### src/rtl/mc_ctrl_fsm.sv
// Multi-cycle MIPS control unit: decodes op/funct from the IR and sequences
// fetch/decode/execute/memory/writeback, driving ALU control and datapath enables.
module mc_ctrl_fsm #(
    parameter int         CNT_W       = 32,
    parameter logic [3:0] RESET_STATE = 4'd0
) (
    input  logic             clk,
    input  logic             rst_n,
    input  logic [5:0]       op,
    input  logic [5:0]       funct,
    input  logic             zero,
    input  logic             upover,
    output logic             pc_wr,
    output logic             ir_wr,
    output logic             mem_wr,
    output logic             reg_wr,
    output logic             i_or_d,
    output logic             reg_dst,
    output logic             mem_to_reg,
    output logic             alu_src_a,
    output logic [1:0]       alu_src_b,
    output logic             ext_zero,
    output logic [1:0]       pc_src,
    output logic [1:0]       alu_ctr,
    output logic [3:0]       state,
    output logic             ovf_flag,
    output logic             illegal,
    output logic [CNT_W-1:0] instr_cnt
);

    typedef enum logic [3:0] {
        S_FETCH  = 4'd0,
        S_DECODE = 4'd1,
        S_MEMADR = 4'd2,
        S_MEMRD  = 4'd3,
        S_MEMWB  = 4'd4,
        S_MEMWR  = 4'd5,
        S_EXE    = 4'd6,
        S_ALUWB  = 4'd7,
        S_BRANCH = 4'd8,
        S_JUMP   = 4'd9
    } state_t;

    localparam logic [5:0] OP_R    = 6'b000000;
    localparam logic [5:0] OP_ADDI = 6'b001000;
    localparam logic [5:0] OP_ORI  = 6'b001101;
    localparam logic [5:0] OP_LW   = 6'b100011;
    localparam logic [5:0] OP_SW   = 6'b101011;
    localparam logic [5:0] OP_BEQ  = 6'b000100;
    localparam logic [5:0] OP_J    = 6'b000010;

    state_t state_reg;
    state_t state_next;
    logic   ov_q;
    logic   r_ok;
    logic   retire;
    logic [1:0] r_alu_ctr;

    assign state = state_reg;

    always_comb begin
        r_ok      = 1'b1;
        r_alu_ctr = 2'b00;
        case (funct)
            6'b100001: r_alu_ctr = 2'b00;
            6'b100011: r_alu_ctr = 2'b01;
            6'b100101: r_alu_ctr = 2'b10;
            6'b101010: r_alu_ctr = 2'b11;
            default:   r_ok      = 1'b0;
        endcase
    end

    // Every state that ends an instruction returns to FETCH and retires it.
    assign retire = (state_reg == S_MEMWB) || (state_reg == S_MEMWR) ||
                    (state_reg == S_ALUWB) || (state_reg == S_BRANCH) ||
                    (state_reg == S_JUMP);

    always_comb begin
        state_next = S_FETCH;
        pc_wr      = 1'b0;
        ir_wr      = 1'b0;
        mem_wr     = 1'b0;
        reg_wr     = 1'b0;
        i_or_d     = 1'b0;
        reg_dst    = 1'b0;
        mem_to_reg = 1'b0;
        alu_src_a  = 1'b0;
        alu_src_b  = 2'b00;
        ext_zero   = 1'b0;
        pc_src     = 2'b00;
        alu_ctr    = 2'b00;
        illegal    = 1'b0;
        case (state_reg)
            S_FETCH: begin
                ir_wr      = 1'b1;
                pc_wr      = 1'b1;
                alu_src_b  = 2'b01;
                state_next = S_DECODE;
            end
            S_DECODE: begin
                alu_src_b = 2'b11;
                case (op)
                    OP_LW, OP_SW:    state_next = S_MEMADR;
                    OP_ADDI, OP_ORI: state_next = S_EXE;
                    OP_BEQ:          state_next = S_BRANCH;
                    OP_J:            state_next = S_JUMP;
                    OP_R: begin
                        if (r_ok) state_next = S_EXE;
                        else      illegal    = 1'b1;
                    end
                    default:         illegal    = 1'b1;
                endcase
            end
            S_MEMADR: begin
                alu_src_a  = 1'b1;
                alu_src_b  = 2'b10;
                state_next = (op == OP_LW) ? S_MEMRD : S_MEMWR;
            end
            S_MEMRD: begin
                i_or_d     = 1'b1;
                state_next = S_MEMWB;
            end
            S_MEMWB: begin
                reg_wr     = 1'b1;
                mem_to_reg = 1'b1;
            end
            S_MEMWR: begin
                i_or_d = 1'b1;
                mem_wr = 1'b1;
            end
            S_EXE: begin
                alu_src_a  = 1'b1;
                state_next = S_ALUWB;
                if (op == OP_R) begin
                    alu_src_b = 2'b00;
                    alu_ctr   = r_alu_ctr;
                end else if (op == OP_ORI) begin
                    alu_src_b = 2'b10;
                    ext_zero  = 1'b1;
                    alu_ctr   = 2'b10;
                end else begin
                    alu_src_b = 2'b10;
                end
            end
            S_ALUWB: begin
                reg_dst = (op == OP_R);
                reg_wr  = !ov_q;
            end
            S_BRANCH: begin
                alu_src_a = 1'b1;
                alu_ctr   = 2'b01;
                pc_src    = 2'b01;
                pc_wr     = zero;
            end
            S_JUMP: begin
                pc_src = 2'b10;
                pc_wr  = 1'b1;
            end
            default: state_next = S_FETCH;
        endcase
    end

    always_ff @(posedge clk or negedge rst_n) begin
        if (!rst_n) begin
            state_reg <= state_t'(RESET_STATE);
            ov_q      <= 1'b0;
            ovf_flag  <= 1'b0;
            instr_cnt <= '0;
        end else begin
            state_reg <= state_next;
            // Only addi traps on signed overflow; addu/subu ignore it.
            if (state_reg == S_EXE)
                ov_q <= upover & (op == OP_ADDI);
            if ((state_reg == S_ALUWB) && ov_q)
                ovf_flag <= 1'b1;
            if (retire)
                instr_cnt <= instr_cnt + {{(CNT_W-1){1'b0}}, 1'b1};
        end
    end

endmodule

### config.mk
export PLATFORM = ihp-sg13g2
export DESIGN_NAME = mc_ctrl_fsm
export DESIGN_NICKNAME = d
export VERILOG_FILES = /design/src/rtl/mc_ctrl_fsm.sv
export SDC_FILE = /design/constraint.sdc
export NUM_CORES = 1
export LEC_CHECK = 0
export ABC_AREA = 1
export BUFFER_PORTS_ARGS = -buffer_cell sg13g2_buf_2
export CAP_MARGIN = 30
export CORE_MARGIN = 22
export CORE_UTILIZATION = 40
export CTS_BUF_LIST = sg13g2_buf_2 sg13g2_buf_4 sg13g2_buf_8
export CTS_CLUSTER_SIZE = 4
export DETAILED_ROUTE_END_ITERATION = 8
export HOLD_SLACK_MARGIN = 0.06
export MAX_ROUTING_LAYER = Metal4
export PLACE_DENSITY_LB_ADDON = 0.15
export SETUP_SLACK_MARGIN = 0.15
export SLEW_MARGIN = 20
export SYNTH_ARGS = -nofsm -noshare
export SYNTH_HDL_FRONTEND = slang
export SYNTH_SLANG_ARGS = --single-unit
### constraint.sdc
create_clock -name clk -period 1.8 [get_ports clk]
set_input_delay 0.09 -clock clk [delete_from_list [all_inputs] [get_ports clk]]
set_output_delay 0.09 -clock clk [all_outputs]
set_load 0.03 [all_outputs]
### ihp-sg13g2_excerpts/config.mk
# From ihp-sg13g2/config.mk (excerpt)
# The design's config.mk overrides what is set with ?=.
export DONT_USE_CELLS += \
sg13g2_lgcp_1 \
sg13g2_sighold \
sg13g2_slgcp_1 \
sg13g2_dfrbp_2
export MIN_ROUTING_LAYER    ?= Metal2
export MAX_ROUTING_LAYER    ?= Metal5
### ihp-sg13g2_excerpts/tech.lef
# From ihp-sg13g2/lef/sg13g2_tech.lef (excerpt)
LAYER Metal1
  TYPE ROUTING ;
  DIRECTION HORIZONTAL ;
  PITCH 0.42 ;
  WIDTH 0.16 ;
END Metal1
LAYER Metal2
  TYPE ROUTING ;
  DIRECTION VERTICAL ;
  PITCH 0.48 ;
  WIDTH 0.20 ;
END Metal2
LAYER Metal3
  TYPE ROUTING ;
  DIRECTION HORIZONTAL ;
  PITCH 0.42 ;
  WIDTH 0.20 ;
END Metal3
LAYER Metal4
  TYPE ROUTING ;
  DIRECTION VERTICAL ;
  PITCH 0.48 ;
  WIDTH 0.20 ;
END Metal4
LAYER Metal5
  TYPE ROUTING ;
  DIRECTION HORIZONTAL ;
  PITCH 0.42 ;
  WIDTH 0.20 ;
END Metal5
# From ihp-sg13g2/lef/sg13g2_stdcell.lef (excerpt)
SITE CoreSite
  CLASS CORE ;
  SIZE 0.48 BY 3.78 ;
END CoreSite
### ihp-sg13g2_excerpts/setRC.tcl
# From ihp-sg13g2/setRC.tcl (excerpt)
# Resistance in kohm and capacitance in pF, per um of wire. Final timing uses extracted values instead.
set_layer_rc -layer Metal2 -resistance 2.53519E-03 -capacitance 1.69121E-04
set_layer_rc -layer Metal3 -resistance 1.54329E-03 -capacitance 1.82832E-04
set_layer_rc -layer Metal4 -resistance 6.31424E-04 -capacitance 1.66454E-04
set_layer_rc -layer Metal5 -resistance 6.84051E-04 -capacitance 8.57431E-05
set_wire_rc -signal -resistance 2.07259E-03 -capacitance 1.73072E-04
set_wire_rc -clock -resistance 2.48603E-03 -capacitance 1.44812E-04
### ihp-sg13g2_excerpts/cells.lib
/* Excerpt of the cell library that the flow read, with its values unchanged. It holds, for a
   selection of cell families, the type with the most total area after synthesis (run 1). It also
   covers part of the worst setup path after synthesis (run 1). Some of that path's arcs have their
   delay table, with only the index points near the path's slews and loads. The other tables are
   samples, cut to their first index points. Other cells, attributes and tables are omitted. */
/* ihp-sg13g2/lib/sg13g2_stdcell_typ_1p20V_25C.lib */
library (sg13g2_stdcell_typ_1p20V_25C) {
  delay_model : table_lookup;
  capacitive_load_unit (1,pf);
  leakage_power_unit : "1pW";
  time_unit : "1ns";
  voltage_unit : "1V";
  nom_temperature : 25;
  nom_voltage : 1.2;
  operating_conditions (sg13g2_stdcell_typ_1p20V_25C) {
    process : 1;
    temperature : 25;
    voltage : 1.2;
  }
  power_lut_template (POWER_7x7ds1) {
    variable_1 : input_transition_time;
    variable_2 : total_output_net_capacitance;
  }
  lu_table_template (TIMING_DELAY_7x7ds1) {
    variable_1 : input_net_transition;
    variable_2 : total_output_net_capacitance;
  }
  power_lut_template (passive_POWER_7x1ds1) {
    variable_1 : input_transition_time;
  }
  cell (sg13g2_dfrbpq_1) {
    area : 48.9888;
    cell_leakage_power : 510.516;
    pin (Q) {
      direction : "output";
      function : "IQ";
      max_capacitance : 0.3;
      timing () {
        related_pin : "CLK";
        timing_sense : non_unate;
        timing_type : rising_edge;
        cell_rise (TIMING_DELAY_7x7ds1) {
          index_1 ("0.0186, 0.0966");
          index_2 ("0.0234, 0.039, 0.0648");
          values ( \
            "0.221556, 0.264872, 0.336742", \
            "0.259702, 0.303134, 0.374646" \
          );
        }
      }
    }
    pin (CLK) {
      direction : "input";
      capacitance : 0.00276968;
      internal_power () {
        rise_power (passive_POWER_7x1ds1) {
          index_1 ("0.0186, 0.0966");
          values ( \
            "0.0110468, 0.0106605" \
          );
        }
      }
    }
    pin (D) {
      direction : "input";
      capacitance : 0.00141962;
    }
    pin (RESET_B) {
      direction : "input";
      capacitance : 0.00508666;
    }
    ff (IQ,IQN) {
      clear : "RESET_B'";
      clocked_on : "CLK";
      next_state : "D";
    }
  }
  cell (sg13g2_inv_4) {
    area : 10.8864;
    pin (Y) {
      direction : "output";
      function : "!(A)";
      max_capacitance : 1.2;
      timing () {
        related_pin : "A";
        timing_sense : negative_unate;
        timing_type : combinational;
        cell_rise (TIMING_DELAY_7x7ds1) {
          index_1 ("0.0186, 0.0966, 0.174");
          index_2 ("0.001, 0.0936, 0.156");
          values ( \
            "0.01671, 0.0844096, 0.127816", \
            "0.031066, 0.126824, 0.17191", \
            "0.0379709, 0.16034, 0.210845" \
          );
        }
      }
    }
    pin (A) {
      direction : "input";
      capacitance : 0.0112211;
    }
  }
  cell (sg13g2_nand3_1) {
    area : 9.072;
    pin (Y) {
      direction : "output";
      function : "!(A*B*C)";
      max_capacitance : 0.3;
      timing () {
        related_pin : "A";
        timing_sense : negative_unate;
        timing_type : combinational;
        cell_fall (TIMING_DELAY_7x7ds1) {
          index_1 ("0.0186, 0.0966, 0.174");
          index_2 ("0.001, 0.0234");
          values ( \
            "0.0439296, 0.180243", \
            "0.0694206, 0.217081", \
            "0.0856332, 0.252329" \
          );
        }
      }
    }
    pin (A) {
      direction : "input";
      capacitance : 0.00287977;
    }
    pin (B) {
      direction : "input";
      capacitance : 0.00300949;
    }
    pin (C) {
      direction : "input";
      capacitance : 0.00297917;
    }
  }
  cell (sg13g2_nor2_1) {
    area : 7.2576;
    cell_leakage_power : 82.9235;
    pin (Y) {
      direction : "output";
      function : "!(A+B)";
      max_capacitance : 0.3;
      internal_power () {
        related_pin : "B";
        rise_power (POWER_7x7ds1) {
          index_1 ("0.0186, 0.0966, 0.174");
          index_2 ("0.001, 0.0234, 0.039");
          values ( \
            "0.00214703, 0.00254861, 0.00255102", \
            "0.00206685, 0.00230515, 0.00233929", \
            "0.00221496, 0.00228389, 0.00230219" \
          );
        }
      }
    }
    pin (A) {
      direction : "input";
      capacitance : 0.00304068;
    }
    pin (B) {
      direction : "input";
      capacitance : 0.00291906;
    }
  }
  cell (sg13g2_nor2_2) {
    area : 10.8864;
    pin (Y) {
      direction : "output";
      function : "!(A+B)";
      max_capacitance : 0.3;
      timing () {
        related_pin : "A";
        timing_sense : negative_unate;
        timing_type : combinational;
        cell_fall (TIMING_DELAY_7x7ds1) {
          index_1 ("0.0966, 0.174");
          index_2 ("0.001, 0.0234, 0.039");
          values ( \
            "0.0488899, 0.091966, 0.11369", \
            "0.0630889, 0.119788, 0.147083" \
          );
        }
      }
    }
    pin (A) {
      direction : "input";
      capacitance : 0.00580332;
    }
    pin (B) {
      direction : "input";
      capacitance : 0.00560432;
    }
  }
  cell (sg13g2_xnor2_1) {
    area : 14.5152;
    cell_leakage_power : 194.767;
    pin (Y) {
      direction : "output";
      function : "!(A^B)";
      max_capacitance : 0.3;
    }
    pin (A) {
      direction : "input";
      capacitance : 0.00562179;
    }
    pin (B) {
      direction : "input";
      capacitance : 0.00508831;
    }
  }
}
---- The excerpt's cells in the synthesized netlist (run 1) ----
instances and area
  library cell                   count  total area (um^2)
  dfrbpq_1                       38     1861.6
  nor2_1                         36     261.3
  xnor2_1                        17     246.8
  nand3_1                        10     90.7
  nor2_2                         4      43.5
  inv_4                          1      10.9
  types not in the excerpt (19)  136    1123.1
  total                          242    3637.8

---- Cell delays on the worst setup path before layout (run 1) ----
No wires, ideal clock.
launch
  path kind ............................... reg2reg
  launch clock arrival .................... 0.0000 ns
arcs
  library cell  timing arc  transitions  input slew (ns)  fanout  load (pF)  arc delay (ns)  output arrival (ns)
  dfrbpq_1      CLK->Q      rise->rise   0.0000           4       0.0418     0.2636          0.2636
  inv_2         A->Y        rise->fall   0.1768           2       0.0109     0.0667          0.3303
  nor3_2        C->Y        fall->rise   0.0482           3       0.0120     0.1053          0.4356
  nor2_2        A->Y        rise->fall   0.1212           7       0.0338     0.1165          0.5521
  inv_4         A->Y        fall->rise   0.0822           4       0.0121     0.0393          0.5913
  nand3_1       A->Y        rise->fall   0.0313           5       0.0187     0.1572          0.7486
  nor3_2        C->Y        fall->rise   0.1879           4       0.0140     0.1518          0.9004
  nand3_1       A->Y        rise->fall   0.1442           3       0.0128     0.1635          1.0638
  nor2b_2       A->Y        fall->rise   0.1433           1       0.0052     0.0728          1.1366
  xor2_1        B->X        rise->rise   0.0609           1       0.0014     0.0942          1.2308
end of the path
  data arrival time ....................... 1.2308 ns
  data required time ...................... 1.6731 ns
  setup slack ............................. 0.4423 ns

==> metrics.csv, run 1 <==
metric,value,unit
ant diodes,0,
outcome,"complete, no violations",
Clock Sink Count,38,
tap cells,0,
Die W,139,microns
synth warn,1,
"IR drop worst, VDD",0.00472,V
vias in the first global route,1849,
clock buffer depth,2,
initial core utilization,40.5,%
DRT iter0 DRCs,76,
die height,139,microns
IO Pins,69,
largest family of logic cells by synthesized area,simple AND/OR/NAND/NOR gates,
first-pass GRT wire length,11400,microns
H-tree depth,3,
hold path startpoint,op[0],
simple-gate share of the synthesized area,27.5,%
XOR/XNOR share of the synthesized area,8.38,%
data required time of the worst path,1.90,ns
DR vias,1748,
Cells after Synth,242,
Row Count,25,
worst skew pair latency,0.22,ns
Die ar.,19400,sq um
fin. max-slew vios,0,
complex-gate fraction of the synthesized area,6.43,%
synthesized area,3640,sq um
max reg flops,32,
core area,8980,sq um
unrepaired setup endpoints after global routing,no,
fin cells,329,
Worst setup EP type,register,
final worst setup slack,0.345,ns
CP max FO,7,
register bit total from synthesis,38,
Critical Path Start Type,register,
CTS tree,done,
final period utilization,80.8,%
Post-Place Cells,316,
Inserted Clock Buffers,9,
kind of critical path,reg -> reg,
WP data arrival,1.55,ns
Setup Skew,0.00471,ns
proportion of synthesized area in mux cells,0,%
post-route ant nets,0,
"Primary FF master, synth",dfrbpq_1,
syn nets,258,
FMAX,688,MHz
area delta synth->final,22.8,%
Max Cap Viol,0,
drt drc,0,
grt ovf,0,
Yosys top cell by area,dfrbpq_1,
PortBufs,68,
Setup-failing EPs final,0,
cell chosen for the clock root,buf_4,
max-fanout violation count,0,
vias per cell,5.31,
LEAKAGE,301,nW
"Clk pin slew, worst setup/hold paths",0.04,ns
worst relative slew slack,89.3,%
combinational power share,18.3,%
WHS,0.0934,ns
"count leader, synth",inv_1,
Seq pwr share,63.0,%
pwr dens,447,nW/um^2
post-detail-place hpwl,5980,microns
nets,345,
largest net degree at the start of global routing,9,
synthesized area per cell,15.0,sq um
GP Congestion,0.682,
FF-to-FF Start,state[1],
TNS Setup,0,ns
Post-Route WL,7240,microns
CP Launch Point,state[1],
Tmin final,1.45,ns
cell-internal power,1.52,mW
Hold Path Class,in -> reg,
ranking of synthesized cells by area,"dfrbpq_1, nor2_1, xnor2_1",
total net switching power,473,uW
average wire per standard cell,22.0,microns
share of layout cells above drive strength 1,27.7,%
"Seq/Total Area, Yosys",51.2,%
commonest cells in the synthesized netlist,"inv_1, dfrbpq_1, nor2_1",
Synth cell types,25,
GR Util All Layers,7.39,%
pre-CTS setup slack,0.340,ns
switching portion of total power,23.7,%
antenna violations before repair,0,
Final Hold Fails,0,
DR pass1 iterations,4,
area fraction of the dominant cell type after synthesis,51.2,%
Clock power frac,18.7,%
Worst-Margin Slew,0.267,ns
==> critical path: stages (launching register included) <==
cell      delay, ns
dfrbpq_1       0.24
nor3_2         0.17
nor2_2         0.14
nor2_2         0.07
nand3_1        0.20
nor3_2         0.23
nand2_2        0.12
nor2_2         0.07
xnor2_1        0.09
==> path summary, 6_finish.rpt <==
kind / slack, ns / depth (start not counted) / end
max: 0.35 / 8 / instr_cnt[28]
min: 0.09 / 4 / state[3]
max reg2reg: 0.35 / 8 / instr_cnt[28]
min reg2reg: 0.28 / 1 / instr_cnt[31]
max in group asynchronous: 1.18 / 3 / instr_cnt[31]
min in group asynchronous: 0.11 / 1 / instr_cnt[13]
==> per-layer routing <==
| metal | share of wire, % | vias to the layer above | routed length [microns] | global-route usage, % |
|---|---|---|---|---|
| Metal5 | 0 | - | 0 | - |
| Metal4 | 0.91 | 0 | 66 | 0 |
| Metal3 | 47 | 14 | 3420 | 9.06 |
| Metal2 | 52 | 754 | 3760 | 12.5 |
| Metal1 | - | 980 | - | - |
==> what timing repair did <==
action / CTS / global route
setup buffers: 0 / 1
setup endpoints to repair: 0 / 3
endpoints found under the hold margin: 1 / 0
hold buffers: 1 / 0
resized for setup: 0 / 1
==> stage by stage <==
| stage | power, mW | area (sq um) | util [%] |
|---|---|---|---|
| 2_1_floorplan | 1.49 | 3640 | - |
| 3_3_place_gp | 1.64 | 4300 | 47.9 |
| 4_1_cts | 2.02 | 4460 | 49.6 |
| 6_report | 2.00 | 4470 | 49.7 |
| 3_5_place_dp | 1.64 | 4300 | 47.9 |
| 5_1_grt | 2.08 | 4470 | 49.7 |
==> layout make-up <==
type,count,area [sq um]
inverters,42,238
multi-input cells,162,1540
clock buffers,9,131
clock inverters,2,10.9
fillers,536,4510
flip-flops and latches,38,1860
repair buffers,76,684
==> logic make-up (layout without fill, tap and decap cells) <==
group	count (synthesis)	after routing
AO/OA/AOI/OAI	24	24
XOR/XNOR	21	21
buffers and inverters	42	129
flip-flops	38	38
AND/OR/NAND/NOR	117	117
==> power by group through the flow <==
stage               sequential (mW)  clock [mW]  combinational, mW
finish                         1.26       0.373              0.365
global route                   1.27       0.419              0.400
CTS                            1.26       0.389              0.372
detailed placement             1.27           0              0.370
global placement               1.27           0              0.369
floorplan                      1.32           0              0.177
==> cell usage in the layout, fill, tap and decap left out <==
cell	netlist	layout
nor2b_1	7	7
nand3_1	10	10
and4_1	1	1
nor2_1	36	35
buf_1	0	7
a22oi_1	1	1
or2_1	2	2
inv_2	2	2
a21oi_1	9	9
nor3_2	3	3
nor4_1	4	4
buf_4	0	9
buf_2	0	68
nand2_2	2	2
dfrbpq_1	38	38
nand2b_1	1	1
nor2_2	4	5
nor2b_2	1	1
dlygate4sd3_1	0	1
inv_1	39	41
a21o_1	4	4
o21ai_1	10	10
nor3_1	7	7
and2_1	2	2
xnor2_1	17	17
xor2_1	4	4
inv_4	1	1
nand4_1	6	6
nand2_1	31	31
Note: power is estimated with default switching activity, not from simulation.
==> inputs of run 2 (changes only) <==
==> constraint.sdc (replaced) <==
create_clock -name clk -period 1.24 [get_ports clk]
set_input_delay 0.062 -clock clk [delete_from_list [all_inputs] [get_ports clk]]
set_output_delay 0.062 -clock clk [all_outputs]
set_load 0.03 [all_outputs]
==> run 2 against run 1 <==
Final cell count grew 29%; sequential power up 44%; clock power grew 68%; critical endpoint unchanged; combinational power grew 110%; power up 62%; die area did not move; non-clock buffer count rose by 92; clock skew is 0.0018 ns higher; via count increased by 17%; maximum frequency increased by 21%.
==> metrics.csv, run 2 (same netlist as run 1, synthesis figures left out) <==
metric,value,unit,change
outcome,"complete, no violations",,unchanged
average wire per standard cell,20.6,microns,was 22.0 microns
Metal3 WL,3570,microns,was 3420 microns
area delta synth->final,55.4,%,was 22.8%
Die W,139,microns,unchanged
post-detail-place hpwl,6340,microns,was 5980 microns
final period utilization,97.2,%,was 80.8%
Post-Route WL,8750,microns,was 7240 microns
worst skew pair latency,0.23,ns,was 0.22 ns
largest net degree at the start of global routing,9,,unchanged
Tmin final,1.20,ns,was 1.45 ns
data required time of the worst path,1.34,ns,was 1.90 ns
Setup-failing EPs final,0,,unchanged
TNS Setup,0,ns,unchanged
WL Metal2,5070,microns,was 3760 microns
share of layout cells above drive strength 1,43.8,%,was 27.7%
"critical path, cell by cell",nor3_2 -> nor2_2 -> nor2_2 -> nand3_1 -> nor3_2 -> buf_2 -> nand2_2 -> nor2_2 -> xnor2_1,,was nor3_2 -> nor2_2 -> nor2_2 -> nand3_1 -> nor3_2 -> nand2_2 -> nor2_2 -> xnor2_1
Die ar.,19400,sq um,unchanged
critical path's most frequent cell,nor2_2,,unchanged
WHS,0.0797,ns,was 0.0934 ns
Clock Sink Count,38,,unchanged
tap cells,0,,unchanged
unrepaired setup endpoints after global routing,yes,,was no
grt ovf,0,,unchanged
CP Launch Point,state[1],,unchanged
"commonest non-fill, non-tap cell in the layout",buf_2,,unchanged
nets,437,,was 345
Worst setup EP type,register,,unchanged
GP Congestion,0.685,,was 0.682
cell chosen for the clock root,buf_4,,unchanged
routed wl Metal4,110,microns,was 66 microns
antenna violations before repair,0,,unchanged
Fillers,483,,was 536
initial core utilization,40.5,%,unchanged
DR vias,2052,,was 1748
drt drc,0,,unchanged
Placed Area,4560,sq um,was 4300 sq um
total power,3.22,mW,was 2.00 mW
Util after Layout,62.9,%,was 49.7%
FMAX,830,MHz,was 688 MHz
max reg flops,32,,unchanged
Hold Path Class,in -> async,,was in -> reg
DRT iter0 DRCs,95,,was 76
DR pass1 iterations,4,,unchanged
Slowest cell on crit path,dfrbpq_2,,was dfrbpq_1
IO Pins,69,,unchanged
crit-path leading delay family,simple AND/OR/NAND/NOR gates,,unchanged
Buf/Inv on CP,1,,was 0
worst relative slew slack,91.0,%,was 89.3%
die height,139,microns,unchanged
core area,8980,sq um,unchanged
Final Hold Fails,0,,unchanged
H-tree depth,3,,unchanged
PortBufs,68,,unchanged
Max Cap Viol,0,,unchanged
Inserted Clock Buffers,9,,unchanged
LEAKAGE,245,nW,was 301 nW
Row Count,25,,unchanged
vias in the first global route,2055,,was 1849
first-pass GRT wire length,13000,microns,was 11400 microns
ant diodes,0,,unchanged
max-fanout violation count,0,,unchanged
FF-to-FF Start,state[1],,unchanged
most frequent cells in the layout,"buf_2, buf_1, inv_1",,"was buf_2, inv_1, dfrbpq_1"
Final Cell Area,5650,sq um,was 4470 sq um
Setup Skew,0.00650,ns,was 0.00471 ns
clock buffer depth,2,,unchanged
"Clk pin slew, worst setup/hold paths",0.04,ns,about the same
GR Util All Layers,8.36,%,was 7.39%
vias per cell,4.83,,was 5.31
post-route ant nets,0,,unchanged
Worst-Margin Slew,0.225,ns,was 0.267 ns
Critical Path Start Type,register,,unchanged
pwr dens,570,nW/um^2,was 447 nW/um^2
fin. max-slew vios,0,,unchanged
Worst path max stage delay,0.21,ns,was 0.24 ns
"IR drop worst, VDD",0.00767,V,was 0.00472 V
WP data arrival,1.31,ns,was 1.55 ns
CP max FO,3,,was 7
kind of critical path,reg -> reg,,unchanged
CTS tree,done,,unchanged
[run 2: cell count changes in the layout (fill, tap and decap cells not counted), sizes merged]
cell / before / now
dlygate4sd3: 1 / 2
buf: 84 / 179
[run 2: area by class of cell]
cell class / instances / area, sq um / area share, %
Sequential cell: 38 / 1890 / 33.5
Clock buffer: 13 / 167 / 2.95
Multi-Input combinational cell: 162 / 1710 / 30.3
Timing Repair Buffer: 168 / 1600 / 28.3
Clock inverter: 2 / 10.9 / 0.193
Inverter: 42 / 269 / 4.75
[run 2: path summary, 6_finish.rpt]
check                                 to  depth (start not counted)  slack (ns)
min reg2reg                     ovf_flag                          1        0.28
max                        instr_cnt[28]                          9        0.04
min in group clk                state[0]                          4        0.11
max reg2reg                instr_cnt[28]                          9        0.04
min                        instr_cnt[30]                          1        0.08
max in group asynchronous       ovf_flag                          3        0.71
[run 2: timing repair]
action,CTS,global route
setup buffers,40,23
hold buffers,2,0
setup endpoints to repair,30,41
gates resized for setup,37,54
pin swaps,20,20
endpoints found under the hold margin,2,0
[run 2: worst register-to-register path, delay by kind of cell, from the launching register on]
kind,cells,stage delay [ns]
xor gates and xnor gates,1,0.09
and+or+nand+nor,7,0.67
DFF,1,0.21
buffers and inverters,1,0.12
[run 2: per-layer routing]
layer	share of wire [%]	GRT usage (%)	up-vias
Metal3	41	8.90	22
Metal2	58	16.0	870
Metal5	0	-	-
Metal4	1.3	0	0
Metal1	-	-	1160
[run 2: stage by stage]
stage               std cells  setup WS [ns]
CTS                       402         0.0440
detailed placement        345        -0.0282
global placement          345         0.0143
finish                    425         0.0353
global route              425        -0.0626
floorplan                 242        -0.0483
[run 2: report_power, final]
group          internal [mW]  switching [mW]  total, mW
logic                  0.309           0.474      0.783
registers               1.78          0.0344       1.81
clock network          0.332           0.295      0.627
